[config.mk]
export PLATFORM = asap7
export DESIGN_NAME = uart_rx_fifo_flat
export DESIGN_NICKNAME = d
export VERILOG_FILES = /design/src/rtl/uart_rx_fifo_pkg.sv /design/src/rtl/uart_rx_fifo_if.sv /design/src/rtl/uart_rx_fifo_sync_fifo.sv /design/src/rtl/uart_rx_fifo.sv /design/src/flat_wrapper.sv
export SDC_FILE = /design/constraint.sdc
export NUM_CORES = 1
export LEC_CHECK = 0
export BUFFER_PORTS_ARGS = -buffer_cell BUFx2_ASAP7_75t_R
export CAP_MARGIN = 15
export CELL_PAD_IN_SITES_DETAIL_PLACEMENT = 0
export CELL_PAD_IN_SITES_GLOBAL_PLACEMENT = 1
export CORE_MARGIN = 2.5
export CORE_UTILIZATION = 45
export CORNER = WC
export DETAILED_ROUTE_END_ITERATION = 8
export PLACE_DENSITY_LB_ADDON = 0.1
export SYNTH_ARGS = -nofsm -noshare
export SYNTH_HDL_FRONTEND = slang
export SYNTH_HIERARCHICAL = 1
export SYNTH_MINIMUM_KEEP_SIZE = 0
export SYNTH_SLANG_ARGS = --single-unit
[constraint.sdc]
# times in ps, capacitances in fF
create_clock -name sys_clk -period 1820 [get_ports sys_clk]
set_clock_uncertainty 10 [all_clocks]
set_input_delay 546 -clock sys_clk [delete_from_list [all_inputs] [get_ports sys_clk]]
set_output_delay 546 -clock sys_clk [all_outputs]
set_load 3 [all_outputs]
[src/rtl/uart_rx_fifo_pkg.sv]
// Shared constants, FSM state type and helpers for the uart_rx_fifo receiver.
package uart_rx_fifo_pkg;

    localparam int unsigned OsRate   = 16;
    localparam int unsigned DataBits = 8;

    localparam logic [3:0] SampleLo  = 4'd7;
    localparam logic [3:0] SampleMid = 4'd8;
    localparam logic [3:0] SampleHi  = 4'd9;
    localparam logic [3:0] BitEnd    = 4'd15;

    typedef enum logic [2:0] {
        StIdle,
        StStart,
        StData,
        StStop,
        StBrk
    } rx_state_e;

    function automatic logic majority3(input logic a, input logic b, input logic c);
        return (a & b) | (a & c) | (b & c);
    endfunction

endpackage

[src/rtl/uart_rx_fifo_if.sv]
// Byte stream plus status pulses from the receiver to a fabric consumer.
interface uart_rx_fifo_if #(
    parameter int unsigned CW = 5
);
    import uart_rx_fifo_pkg::*;

    logic [DataBits-1:0] rx_data;
    logic                rx_valid;
    logic                rx_ready;
    logic                frame_err;
    logic                overrun;
    logic [CW-1:0]       fifo_count;

    modport master (
        output rx_data,
        output rx_valid,
        output frame_err,
        output overrun,
        output fifo_count,
        input  rx_ready
    );

    modport slave (
        input  rx_data,
        input  rx_valid,
        input  frame_err,
        input  overrun,
        input  fifo_count,
        output rx_ready
    );

endinterface

[src/rtl/uart_rx_fifo_sync_fifo.sv]
// First-word-fall-through synchronous FIFO; a write into a full FIFO succeeds only
// when a read happens in the same cycle.
module uart_rx_fifo_sync_fifo #(
    parameter int unsigned Width = 8,
    parameter int unsigned Depth = 16,
    localparam int unsigned AW   = $clog2(Depth),
    localparam int unsigned CW   = AW + 1
) (
    input  logic             clk,
    input  logic             rst_n,
    input  logic             wr_en,
    input  logic [Width-1:0] wr_data,
    input  logic             rd_en,
    output logic [Width-1:0] rd_data,
    output logic             full,
    output logic             empty,
    output logic [CW-1:0]    count
);

    logic [Width-1:0] mem_q [Depth];
    logic [AW-1:0]    wr_ptr_q;
    logic [AW-1:0]    rd_ptr_q;
    logic [CW-1:0]    count_q;
    logic             wr_ok;
    logic             rd_ok;

    assign full    = (count_q == CW'(Depth));
    assign empty   = (count_q == '0);
    assign count   = count_q;
    assign rd_data = mem_q[rd_ptr_q];
    assign rd_ok   = rd_en & ~empty;
    assign wr_ok   = wr_en & (~full | rd_ok);

    always_ff @(posedge clk or negedge rst_n) begin
        if (!rst_n) begin
            for (int i = 0; i < int'(Depth); i++) begin
                mem_q[i] <= '0;
            end
            wr_ptr_q <= '0;
            rd_ptr_q <= '0;
            count_q  <= '0;
        end else begin
            if (wr_ok) begin
                mem_q[wr_ptr_q] <= wr_data;
                wr_ptr_q        <= wr_ptr_q + AW'(1);
            end
            if (rd_ok) begin
                rd_ptr_q <= rd_ptr_q + AW'(1);
            end
            case ({wr_ok, rd_ok})
                2'b10:   count_q <= count_q + CW'(1);
                2'b01:   count_q <= count_q - CW'(1);
                default: count_q <= count_q;
            endcase
        end
    end

endmodule

[src/rtl/uart_rx_fifo.sv]
// 8N1 UART receiver with 16x oversampling and 3-sample majority vote, feeding a
// first-word-fall-through byte FIFO.
module uart_rx_fifo
    import uart_rx_fifo_pkg::*;
#(
    parameter int unsigned CLK_HZ     = 100_000_000,
    parameter int unsigned BAUD       = 115200,
    parameter int unsigned FIFO_DEPTH = 16
) (
    input  logic             sys_clk,
    input  logic             sys_rstn,
    input  logic             rx,
    uart_rx_fifo_if.master   bus
);

    localparam int unsigned DIV = (CLK_HZ + (OsRate * BAUD) / 2) / (OsRate * BAUD);
    localparam int unsigned CW  = $clog2(FIFO_DEPTH) + 1;
    localparam int unsigned TW  = (DIV > 1) ? $clog2(DIV) : 1;
    localparam logic [TW-1:0] TickMax = TW'(DIV - 1);

    logic                rx_meta;
    logic                rxs;
    logic [TW-1:0]       tcnt_q;
    logic                os_tick;
    rx_state_e           state_q;
    logic [3:0]          scnt_q;
    logic [2:0]          bit_idx_q;
    logic [DataBits-1:0] shift_q;
    logic [2:0]          samp_q;
    logic                frame_err_q;
    logic                maj_now;
    logic                maj_reg;
    logic                push;
    logic                pop;
    logic                full;
    logic                empty;
    logic [CW-1:0]       count;

    always_ff @(posedge sys_clk or negedge sys_rstn) begin
        if (!sys_rstn) begin
            rx_meta <= 1'b1;
            rxs     <= 1'b1;
        end else begin
            rx_meta <= rx;
            rxs     <= rx_meta;
        end
    end

    // Restarting the divider on the start edge keeps sample points centred in each bit.
    always_ff @(posedge sys_clk or negedge sys_rstn) begin
        if (!sys_rstn) begin
            tcnt_q <= '0;
        end else if ((state_q == StIdle && !rxs) || os_tick) begin
            tcnt_q <= '0;
        end else begin
            tcnt_q <= tcnt_q + TW'(1);
        end
    end

    assign os_tick = (tcnt_q == TickMax);
    assign maj_now = majority3(samp_q[0], samp_q[1], rxs);
    assign maj_reg = majority3(samp_q[0], samp_q[1], samp_q[2]);

    always_ff @(posedge sys_clk or negedge sys_rstn) begin
        if (!sys_rstn) begin
            state_q     <= StIdle;
            scnt_q      <= '0;
            bit_idx_q   <= '0;
            shift_q     <= '0;
            samp_q      <= '0;
            frame_err_q <= 1'b0;
        end else begin
            frame_err_q <= 1'b0;
            if (os_tick && state_q != StIdle && state_q != StBrk) begin
                scnt_q <= scnt_q + 4'd1;
                if (scnt_q == SampleLo)  samp_q[0] <= rxs;
                if (scnt_q == SampleMid) samp_q[1] <= rxs;
                if (scnt_q == SampleHi)  samp_q[2] <= rxs;
            end
            case (state_q)
                StIdle: begin
                    if (!rxs) begin
                        state_q <= StStart;
                        scnt_q  <= '0;
                    end
                end
                StStart: begin
                    if (os_tick && scnt_q == SampleHi && maj_now) begin
                        state_q <= StIdle;
                    end else if (os_tick && scnt_q == BitEnd) begin
                        state_q   <= StData;
                        bit_idx_q <= '0;
                    end
                end
                StData: begin
                    if (os_tick && scnt_q == BitEnd) begin
                        shift_q <= {maj_reg, shift_q[DataBits-1:1]};
                        if (bit_idx_q == 3'(DataBits - 1)) begin
                            state_q <= StStop;
                        end else begin
                            bit_idx_q <= bit_idx_q + 3'd1;
                        end
                    end
                end
                StStop: begin
                    // Exit mid stop bit so an early next start edge is not missed.
                    if (os_tick && scnt_q == SampleHi) begin
                        if (maj_now) begin
                            state_q <= StIdle;
                        end else begin
                            frame_err_q <= 1'b1;
                            state_q     <= StBrk;
                        end
                    end
                end
                StBrk: begin
                    if (rxs) state_q <= StIdle;
                end
                default: state_q <= StIdle;
            endcase
        end
    end

    assign push = (state_q == StStop) && os_tick && (scnt_q == SampleHi) && maj_now;
    assign pop  = ~empty & bus.rx_ready;

    uart_rx_fifo_sync_fifo #(
        .Width (DataBits),
        .Depth (FIFO_DEPTH)
    ) u_fifo (
        .clk     (sys_clk),
        .rst_n   (sys_rstn),
        .wr_en   (push),
        .wr_data (shift_q),
        .rd_en   (pop),
        .rd_data (bus.rx_data),
        .full    (full),
        .empty   (empty),
        .count   (count)
    );

    assign bus.rx_valid   = ~empty;
    assign bus.fifo_count = count;
    assign bus.frame_err  = frame_err_q;
    assign bus.overrun    = push & full & ~pop;

endmodule

[src/flat_wrapper.sv]
// flat-port wrapper written by rule: the top's interface ports become plain ports
module uart_rx_fifo_flat import uart_rx_fifo_pkg::*;
#(
    parameter int unsigned CLK_HZ     = 100_000_000,
    parameter int unsigned BAUD       = 115200,
    parameter int unsigned FIFO_DEPTH = 16
)
  (sys_clk, sys_rstn, rx, bus_rx_data, bus_rx_valid, bus_frame_err, bus_overrun, bus_fifo_count, bus_rx_ready);
  uart_rx_fifo_if #(.CW(5)) bus_i ();
  input  logic sys_clk;
  input  logic sys_rstn;
  input  logic rx;
  output wire logic [$bits(bus_i.rx_data)-1:0] bus_rx_data;
  output wire logic [$bits(bus_i.rx_valid)-1:0] bus_rx_valid;
  output wire logic [$bits(bus_i.frame_err)-1:0] bus_frame_err;
  output wire logic [$bits(bus_i.overrun)-1:0] bus_overrun;
  output wire logic [$bits(bus_i.fifo_count)-1:0] bus_fifo_count;
  input wire logic [$bits(bus_i.rx_ready)-1:0] bus_rx_ready;
  assign bus_rx_data = bus_i.rx_data;
  assign bus_rx_valid = bus_i.rx_valid;
  assign bus_frame_err = bus_i.frame_err;
  assign bus_overrun = bus_i.overrun;
  assign bus_fifo_count = bus_i.fifo_count;
  assign bus_i.rx_ready = bus_rx_ready;
  uart_rx_fifo #(.CLK_HZ(CLK_HZ), .BAUD(BAUD), .FIFO_DEPTH(FIFO_DEPTH)) u_core (.sys_clk(sys_clk), .sys_rstn(sys_rstn), .rx(rx), .bus(bus_i));
endmodule
After elaboration in Yosys (flattened, before gate mapping) --
Index checks and enable logic that the tools add are counted.
Word-level totals: flip-flop bits (word level) 171, logic and storage cells 134, output and inout bits 16, input port bits 4
Operators by class: add/sub/neg operators 7, bitwise logic cells 20, order comparisons 3, multiplexer cells 28, equality and inequality tests 23, reduce and logical (&&, ||, !) cells 23
Operators with widths (number):
- bitwise mux 128 bit | 1
- 2-to-1 mux 3 bit | 12
- binary-select mux 8 bit (select 4 bit) | 1
- demux 8 bit (select 4 bit) | 1
- 2-to-1 mux 8 bit | 3
- case mux 3 bit (5 select lines) | 1
- adder 4 x 1 -> 4 bit, second input constant | 3
- == test 4 bit, second input constant | 3
- 2-to-1 mux 4 bit | 3
- AND 1 bit | 10
- >= comparator 5 bit, second input constant | 2
- logical AND 1 bit | 10
- inequality test 2 x 1 -> 1 bit, second input constant | 5
- NOT 4 -> 5 bit | 2
- case mux 5 bit (2 select lines) | 1
- AND reduction 2 bit | 4
- adder 6 x 1 -> 6 bit, second input constant | 1
- == test 3 x 2 -> 1 bit, second input constant | 2
- == test 3 bit, second input constant | 2
- == test 6 bit, second input constant | 1
- 2-to-1 mux 6 bit | 1
- inequality test 2 bit, second input constant | 3
- case mux 3 bit (2 select lines) | 1
- AND reduction 6 bit | 1
- 21 further kinds | 30

Logic depth before layout (Yosys ltp) --
Gate-level depths: netlist of the first run.
depth in word-level cells 8, mapped depth 15, depth with buffers taken out 14

By module --
The synthesis of the first run kept the hierarchy.
By module, submodules not included:
- uart_rx_fifo_sync_fifo | cells an instance 756, seq. area each 53.450 sq um, area each 108.315 sq um, instances 1
- uart_rx_fifo | cells an instance 173, seq. area each 11.372 sq um, area each 24.349 sq um, instances 1

Worst setup path before layout of the first run --
No wires, ideal clock.
path type input -> output, start input port bus_rx_ready, end output port bus_overrun, buffers on the path 1, required time 1264.0 ps, setup slack 630.1 ps, stages on the path 3, arrival time 633.9 ps, cells stage by stage INVx1 -> OA211x2 -> BUFx2
Between the ends: cells in the longest elaborated chain, start to end 3
RTL lines:
- from (decl) | line flat_wrapper.sv:18 | input wire logic [$bits(bus_i.rx_ready)-1:0] bus_rx_ready;
- AND 1 bit | line uart_rx_fifo.sv:125 | assign pop = ~empty & bus.rx_ready;
- NOT 1 bit | line uart_rx_fifo.sv:145 | assign bus.overrun = push & full & ~pop;
- AND 1 bit | line uart_rx_fifo.sv:145
- to (decl) | line flat_wrapper.sv:16 | output wire logic [$bits(bus_i.overrun)-1:0] bus_overrun;
Every way passes these cells.

Worst setup path in the final report of the first run --
start register u_core.u_fifo.rd_ptr_q[0], end output port bus_rx_data[1]
Between the ends: cells in the longest elaborated chain, start to end 4
RTL lines:
- from (decl) | line uart_rx_fifo_sync_fifo.sv:22 | logic [AW-1:0] rd_ptr_q;
- from (signal assigned) | line uart_rx_fifo_sync_fifo.sv:48 | rd_ptr_q <= rd_ptr_q + AW'(1);
- NOT 4 -> 5 bit (not written as such) | line uart_rx_fifo_sync_fifo.sv:30 | assign rd_data = mem_q[rd_ptr_q];
- binary-select mux 8 bit (select 4 bit) | line uart_rx_fifo_sync_fifo.sv:30
- 2-to-1 mux 8 bit (not written as such) (2 in series) | line uart_rx_fifo_sync_fifo.sv:30
- to (decl) | line flat_wrapper.sv:13 | output wire logic [$bits(bus_i.rx_data)-1:0] bus_rx_data;
Every way passes these cells. The select of a mux whose other input is x is not followed.

==> results of run 1 <==
## cell type report
| type | count | area share |
|---|---|---|
| sequential | 171 | 0.445 |
| multi-input combinational | 605 | 0.402 |
| tie | 171 | 0.0513 |
| inverter | 91 | 0.0274 |
| clock buffer | 20 | 0.0271 |
| tap | 124 | 0.0248 |
| timing repair buffer | 30 | 0.0161 |
| clock inverter | 11 | 0.00720 |
## worst max path at each step
stage                                          from             end  slack (ps)  cells past startpoint
after detailed placement               bus_rx_ready     bus_overrun         599                      4
after global routing      u_core/u_fifo/rd_ptr_q[0]  bus_rx_data[1]         477                      7
after CTS                 u_core/u_fifo/rd_ptr_q[0]  bus_rx_data[1]         505                      7
after global placement                 bus_rx_ready     bus_overrun         599                      4
final                     u_core/u_fifo/rd_ptr_q[0]  bus_rx_data[1]         512                      7
after floorplan                        bus_rx_ready     bus_overrun         630                      3
## power by group through the flow
stage          sequential, W  combinational, W  clock (W)
2_1_floorplan      0.0000737         0.0000662          0
3_3_place_gp       0.0000768         0.0000787          0
3_5_place_dp       0.0000768         0.0000790          0
4_1_cts            0.0000751         0.0000791  0.0000741
5_1_grt            0.0000754         0.0000826  0.0000769
6_report           0.0000750         0.0000783  0.0000730
## layout by cell type, fill, tap and decap left out, drive strengths merged
cell type and count:
AO22 6, OR2 6, XOR2 2, AOI211 3
AND2 48, BUF 50, AND3 55, INV 102
NOR3 1, OAI21 6, TIEHI 171, OA33 4
NAND2 81, OR3 13, AND4 8, FA 2
OA21 32, DFFASRHQN 171, MAJ 2, OA211 42
AOI22 6, XNOR2 12, OR5 2, OA221 1
OR4 10, AND5 2, AO21 145, NOR2 101
AOI21 14, NAND3 1
## cells by family (layout without fill, tap and decap cells)
kind of cell,Yosys count,after routing,share of synthesized area
AOI/OAI and AO/OA,259,259,0.197
xor gates and xnor gates,14,14,0.0169
adders and majority gates,4,4,0.00506
buffers and inverters,151,152,0.0693
DFF,171,171,0.489
other,2,171,0.000659
and+or+nand+nor,328,328,0.222
## worst reg2reg max path, stage by stage, from the launching register on
cell	delay, ps
DFFASRHQNx1	132
NOR2x1	27
AND5x1	67
AND2x2	53
AND3x1	93
OR3x1	69
INVx1	41
FAx1	54
INVx1	34
FAx1	64
OR4x1	45
INVx1	12
OR4x1	59
XNOR2x2	45
## metrics by stage
stage	instances	total power [W]
after floorplan	1098	0.000140
after global placement	1192	0.000155
after detailed placement	1192	0.000156
after CTS	1223	0.000228
after global routing	1223	0.000235
final	1223	0.000226
## sequential cells by signal (all words and copies together), names as in the netlist
name                    flops
u_core/bit_idx_q            3
u_core/bus.frame_err        1
u_core/rx_meta              1
u_core/rxs                  1
u_core/samp_q               3
u_core/scnt_q               4
u_core/shift_q              8
u_core/state_q              3
u_core/tcnt_q               6
u_core/u_fifo/count         5
u_core/u_fifo/mem_q       128
u_core/u_fifo/rd_ptr_q      4
u_core/u_fifo/wr_ptr_q      4
## routing by layer
metal  GRT usage  wire (um)
M2         0.165       1170
M3         0.131       1300
M4        0.0213        214
M5        0.0112         21
M6             0          0
M7             0          0
==> metrics.txt, run 1 <==
status=complete, no violations; sw power=0.0000839 W; Async SR Flop Fraction=1.00; Setup Buffers After CTS=0; H-Tree Depth=4; Worst-Skew Late Latency=132 ps; hold crit path type=reg -> reg; reg2reg end=u_core/u_fifo/count[3]; Storage cell area=~65 um^2; Via density=~7.1; WHS Endpoint=u_core/rxs; die height=22.2 um; P&R area growth vs syn=9.91%; Crit path max-delay family=buffers and inverters; Setup TNS=0 ps; worst slew pin tran=258 ps; Clk network pwr share=0.323; Sw Share=0.371; Comb power frac=0.346; Layout Nets=about 1100; multi-input logic area=58.6 um^2; pre-CTS WS=between 500 and 600 ps; Clock Pin Slew Worst Setup and Hold Paths=25 ps; RSZ-0062 raised after global routing=no; row cnt=62; Post-synth top cells=DFFASRHQNx1, AO21x1, NOR2x1, INVx1, NAND2x1; post-synthesis sequential area ratio=0.489; Crit Path Class=reg -> out; Final Cell Area=146 um^2; Most used DFF post-synth=DFFASRHQNx1; Peak Freq=765 MHz; share of cells above drive strength 1=0.193; vias in the first global route=7620; CP Max Fanout=37; PD cells=1550 nW/um^2; most numerous cell in the Yosys netlist=DFFASRHQNx1; GRT Total Usage=0.0673; synth unique cells=35; Overflow after GRT=0; Worst R2R Setup Slack=983 ps; drt drc=0; total leakage power=1510 nW; routed via count=slightly below 9000; final setup fails=0; Initial DRC Count=228; Worst Min Path Start=u_core/rx_meta; Core Box Area=287 um^2; worst-path cell chain=INVx2 -> BUFx2 -> OA211x2 -> OR3x1 -> AND3x1 -> AO21x1 -> BUFx2; fin. max-slew vios=0; critical path required time=1264 ps; Initial Util=0.463; slowest stage cell on the critical path=DFFASRHQNx1; TritonCTS Buffers=17; Max-cap violations=0; min Tclk post-route=1308 ps; startpoint class of the critical path=flip-flop; internal power=between 0.0001 and 0.00015 W; worst hold margin=60.5 ps; CP bufs+invs=3; Post-Route Utilization=0.509; Synth Instances=about 930; FF-to-FF Start=u_core/scnt_q[0]; Die X-Extent=22.2 um; Ports=20; CP peak stage delay=185 ps; final wirelength=2710 um; CTS root buf=BUFx4; CP endpoint kind=primary output; final hold violations=0; Worst EP arrival=752 ps; Slew headroom=0.195; routability cong.=~0.54; post-DP HPWL=1800 um; largest net degree at the start of global routing=79; CTS sink cnt=171; synthesized area=133 um^2; Syn Area/Cell=around 0.14 um^2; TritonCTS clock tree=done; FF-to-FF path depth=13; Synth top area share=0.489; Area after DPL=141 um^2; synthesized flop and latch total=171; Die Area=approximately 490 um^2; post_cts resized=0; first-pass GRT wire length=4210 um; number of fill cells=1588; Hold Path Stages=1; critical path's most frequent cell=BUFx2; CTS max path bufs=2; Final period util=0.718; setup ws final=approximately 510 ps; number of hold buffers added after CTS=0; post-synth top area cell=DFFASRHQNx1; total inserted antenna cells=0; Syn. warnings=34; Antenna Nets Post-Route=0; dominant cells by area after synthesis=DFFASRHQNx1, AO21x1, NOR2x1, NAND2x1, OA211x2; number of port buffers=19; WL per Instance=2.21 um; sequential share of power=0.332; Pre-antenna DRT Iters=4; Max VDD drop=0.000640 V
No activity file was read; power rests on OpenSTA's default activity.
==> run 2: changes to the inputs <==
==> constraint.sdc (replaced) <==
# times in ps, capacitances in fF
create_clock -name sys_clk -period 1370 [get_ports sys_clk]
set_clock_uncertainty 10 [all_clocks]
set_input_delay 411 -clock sys_clk [delete_from_list [all_inputs] [get_ports sys_clk]]
set_output_delay 411 -clock sys_clk [all_outputs]
set_load 3 [all_outputs]
==> metrics.txt, run 2 (synthesis results as in run 1) <==
number of port buffers=19 (unchanged); total leakage power=1520 nW (+0.64%); drt drc=0 (unchanged); Setup Buffers After CTS=0 (unchanged); min Tclk post-route=1120 ps; leading registers by flop count=u_core/u_fifo/mem_q x128, u_core/shift_q x8, u_core/tcnt_q x6; post_cts resized=0 (unchanged); Via density=7.23 (+2.0%); Clock Pin Slew Worst Setup and Hold Paths=25 ps (about the same); Initial Util=0.463 (unchanged); reg2reg end=u_core/u_fifo/count[3]; Crit Path Class=reg -> out; TritonCTS Buffers=17 (unchanged); Final period util=0.817; vias in the first global route=7544 (-1.0%); post-DP HPWL=1850 um (+2.4%); critical path required time=949 ps (-315 ps); final wirelength=2780 um (+2.5%); pre-CTS WS=390 ps (-210 ps); slowest stage cell on the critical path=DFFASRHQNx1; Max VDD drop=0.00108 V (+68%); H-Tree Depth=4 (unchanged); flip-flop count of the largest register after layout=128 (unchanged); die height=22.2 um (unchanged); Overflow after GRT=0 (unchanged); Worst R2R Setup Slack=536 ps (-447 ps); WHS Endpoint=u_core/rxs; GRT Total Usage=0.0688 (+0.00145); number of hold buffers added after CTS=0 (unchanged); FF-to-FF Start=u_core/tcnt_q[0]; routability cong.=0.546 (+2.0%); CTS root buf=BUFx4; status=complete, no violations; WL per Instance=2.27 um (+2.6%); first-pass GRT wire length=4250 um (+0.85%); CTS sink cnt=171 (unchanged); P&R area growth vs syn=10.3%; largest net degree at the start of global routing=76 (-3.8%); Die X-Extent=22.2 um (unchanged); FF-to-FF path depth=13 (unchanged); TritonCTS clock tree=done; CTS max path bufs=2 (unchanged); Tot Pwr=0.000309 W (+36%); fin. max-slew vios=0 (unchanged); Max-cap violations=0 (unchanged); Ports=20 (unchanged); PD cells=2110 nW/um^2 (+36%); Core Box Area=287 um^2 (unchanged); Worst EP arrival=699 ps (-53 ps); Hold Path Stages=1 (unchanged); Worst-Skew Late Latency=128 ps (-4 ps); Die Area=491 um^2 (unchanged); row cnt=62 (unchanged); critical path's most frequent cell=BUFx2; Slew headroom=0.179 (-0.0160); total inserted antenna cells=0 (unchanged); Pre-antenna DRT Iters=4 (unchanged); share of cells above drive strength 1=0.192 (-0.000735); RSZ-0062 raised after global routing=no; Antenna Nets Post-Route=0 (unchanged); CP Max Fanout=35 (-5.4%); worst slew pin tran=263 ps (+5.13 ps); CP Launch Point=u_core/u_fifo/rd_ptr_q[1]; setup ws final=250 ps (-262 ps); final hold violations=0 (unchanged); CP peak stage delay=152 ps (-33 ps); Setup TNS=0 ps (unchanged); most frequent cells in the layout=DFFASRHQNx1, TIEHIx1, AO21x1; Worst Min Path Start=u_core/rx_meta; Initial DRC Count=248 (+8.8%); worst-path cell chain=BUFx2 -> AND2x2 -> OA211x2 -> OR4x1 -> OA21x2 -> BUFx2; Peak Freq=about 890 MHz; CP endpoint kind=primary output; hold crit path type=reg -> reg; final setup fails=0 (unchanged); startpoint class of the critical path=flip-flop; routed via count=8840 (+1.9%); Layout Nets=1091 (-0.18%); Biggest register=u_core/u_fifo/mem_q
==> run 2: changes by cell type in the layout (fill, tap and decap cells not counted), sizes merged <==
cell  change
INV       -5
BUF       +4
==> run 2: where the power goes <==
group	switching, W	leakage (nW)	internal, W
Clock	0.0000437	112	0.0000615
Combinational	0.0000597	971	0.0000445
Sequential	0.00000581	441	0.0000920
Total	0.000109	1520	0.000198
==> run 2: area by class of cell <==
cell class	count	area, um^2
fillers	1539	140
flip-flops and latches	171	64.8
multi-input cells	605	58.6
tie cells	171	7.48
clock buffers	26	5.09
inverters	91	3.99
well taps	124	3.62
repair buffers	28	2.20
clock inverters	6	0.525
==> run 2: worst max path at each step <==
stage / end / slack [ps] / cells past startpoint
floorplan: bus_overrun / 450 / 3
global placement: bus_rx_data[5] / 394 / 6
detailed placement: bus_rx_data[2] / 390 / 6
CTS: bus_rx_data[2] / 249 / 6
global route: bus_rx_data[2] / 229 / 6
finish: bus_rx_data[5] / 250 / 6
==> run 2: metrics by stage <==
stage	std cells	hold WS, ps	utilization	instance area, um^2
finish	1222	59.6	0.510	146
global route	1222	63.9	0.510	146
CTS	1222	60.5	0.510	146
detailed placement	1190	60.6	0.491	141
global placement	1190	59.7	0.491	141
floorplan	1098	57.2	-	140
==> run 2: worst max-delay path, delay by kind of cell, from the launching register on <==
| family | cells | cell delay (ps) |
|---|---|---|
| AOI/OAI and AO/OA | 2 | 108 |
| and+or+nand+nor | 2 | 147 |
| buffers and inverters | 2 | 160 |
| DFF | 1 | 152 |
==> run 2: layer usage <==
metal / wire, um / global-route usage / part of all wire
M2: 1200 / 0.176 / 0.43
M3: 1310 / 0.127 / 0.47
M4: 244 / 0.0221 / 0.088
M5: 24 / 0.0109 / 0.0086
M6: 0 / 0 / 0
M7: 0 / 0 / 0
==> run 3: changes to the inputs <==
==> constraint.sdc (replaced) <==
# times in ps, capacitances in fF
create_clock -name sys_clk -period 965 [get_ports sys_clk]
set_clock_uncertainty 10 [all_clocks]
set_input_delay 289.5 -clock sys_clk [delete_from_list [all_inputs] [get_ports sys_clk]]
set_output_delay 289.5 -clock sys_clk [all_outputs]
set_load 3 [all_outputs]
==> metrics.txt, run 3 (synthesis results as in run 1) <==
status=complete, no violations; highest routed layer=M5; TritonCTS Buffers=17 (unchanged); number of hold buffers added after CTS=0 (unchanged); flip-flop count of the largest register after layout=128 (unchanged); Max-cap violations=0 (unchanged); routed via count=8923 (+0.94%); final hold violations=0 (unchanged); P&R area growth vs syn=10.6%; CTS max path bufs=2 (unchanged); post-DP HPWL=1850 um (+0.20%); Overflow after GRT=0 (unchanged); Biggest register=u_core/u_fifo/mem_q; final setup fails=0 (unchanged); Worst Min Path Start=u_core/rx_meta; Pre-antenna DRT Iters=4 (unchanged); CP peak stage delay=156 ps (+4 ps); row cnt=62 (unchanged); Die Area=491 um^2 (unchanged); vias in the first global route=7480 (-0.85%); CTS sink cnt=171 (unchanged); CP endpoint kind=primary output; GRT Total Usage=0.0671 (-0.00162); leading registers by flop count=u_core/u_fifo/mem_q x128, u_core/shift_q x8, u_core/tcnt_q x6; Ports=20 (unchanged); Crit Path Class=reg -> out; Crit path max-delay family=simple AND/OR/NAND/NOR gates; fin. max-slew vios=0 (unchanged); final wirelength=2750 um (-0.94%); share of cells above drive strength 1=0.197 (+0.00439); die height=22.2 um (unchanged); worst slew pin tran=269 ps (+6.35 ps); total inserted antenna cells=0 (unchanged); PD cells=2890 nW/um^2 (+37%); Worst EP arrival=642 ps (-57 ps); reg2reg end=u_core/u_fifo/count[3]; H-Tree Depth=4 (unchanged); Max VDD drop=0.00157 V (+46%); FF-to-FF path depth=13 (unchanged); WHS Endpoint=u_core/rxs; Clock Pin Slew Worst Setup and Hold Paths=29 ps (+4 ps); largest net degree at the start of global routing=78 (+2.6%); Via density=7.27 (+0.45%); CTS root buf=BUFx4; Layout Nets=1097 (+0.55%); first-pass GRT wire length=4200 um (-1.0%); Die X-Extent=22.2 um (unchanged); M2 Routed Length=1200 um (-0.33%); number of fill cells=1565 (+1.7%); CP bufs+invs=1 (-1); worst-path cell chain=NOR2x1 -> OA211x2 -> OR4x1 -> OA21x2 -> BUFx2; Setup TNS=0 ps (unchanged); Hold Path Stages=1 (unchanged); slowest stage cell on the critical path=DFFASRHQNx1; Slew headroom=0.159 (-0.0199); FF-to-FF Start=u_core/tcnt_q[0]; min Tclk post-route=941 ps; hold crit path type=reg -> reg; Initial Util=0.463 (unchanged); critical path required time=666 ps (-283 ps); Peak Freq=roughly 1100 MHz; number of port buffers=19 (unchanged); startpoint class of the critical path=flip-flop; Core Box Area=287 um^2 (unchanged); Worst-Skew Late Latency=128 ps (about the same); Initial DRC Count=232 (-6.5%); routability cong.=0.535 (-2.0%); RSZ-0062 raised after global routing=no; most frequent cells in the layout=DFFASRHQNx1, TIEHIx1, AO21x1; total leakage power=1520 nW (about the same); TritonCTS clock tree=done; drt drc=0 (unchanged); worst hold margin=60.9 ps (+1.23 ps); CP Max Fanout=13 (-63%); M3 WL=1340 um (+2.2%); Antenna Nets Post-Route=0 (unchanged); Final period util=0.976; M4 routed WL=201 um (-18%); Worst R2R Setup Slack=141 ps (-394 ps); WL per Instance=2.24 um (-1.4%)
run 3: where the power goes:
part           leakage, nW  internal (W)  switching (W)
registers              441      0.000130     0.00000767
clock network         97.3     0.0000682      0.0000684
logic                  984     0.0000639      0.0000845
total                 1520      0.000262       0.000161
run 3: layout make-up:
type | instances | area [um^2] | share of cell area
tap | 124 | 3.62 | 0.0246
sequential | 171 | 64.8 | 0.442
timing repair buffer | 34 | 2.68 | 0.0183
clock buffer | 20 | 3.69 | 0.0251
tie | 171 | 7.48 | 0.0510
clock inverter | 12 | 1.94 | 0.0132
multi-input combinational | 605 | 58.6 | 0.399
inverter | 91 | 3.99 | 0.0272
run 3: worst max path at each step:
stage,startpoint,endpoint,slack (ps),depth (start not counted)
global route,u_core/u_fifo/rd_ptr_q[1],bus_rx_data[6],9,5
global placement,bus_rx_ready,u_core/u_fifo/count[3],152,12
CTS,u_core/u_fifo/rd_ptr_q[1],bus_rx_data[6],15,6
floorplan,u_core/tcnt_q[0],u_core/u_fifo/count[3],205,14
finish,u_core/u_fifo/rd_ptr_q[1],bus_rx_data[6],24,5
detailed placement,u_core/scnt_q[0],u_core/u_fifo/count[3],147,13
run 3: stage by stage:
step	total power, W	utilization	instance area (um^2)	std cells	setup slack [ps]
final	0.000425	0.512	147	1228	23.6
after global routing	0.000439	0.512	147	1228	8.81
after CTS	0.000427	0.512	147	1228	15.0
after floorplan	0.000262	-	140	1098	205
after global placement	0.000291	0.493	141	1196	152
after detailed placement	0.000291	0.493	141	1196	147
run 3: what timing repair did:
item                                    CTS  global route
setup buffers                             0             0
gates resized for setup                   0             1
endpoints found under the setup margin    0             3
run 3: routing by layer:
layer  global-route usage  up-vias
M4                 0.0150       19
M2                  0.173     5263
M5                0.00919        0
M6                      0        0
M3                  0.130      397
M1                      -     3244
M7                      0        -
run 3: worst reg2reg max path, delay by kind of cell (launching register included):
kind | cells | stage delay [ps]
XOR/XNOR | 1 | 45
adder cells (fa/ha/maj) | 2 | 114
buffers and inverters | 3 | 86
flip-flops | 1 | 124
AND/OR/NAND/NOR | 7 | 413
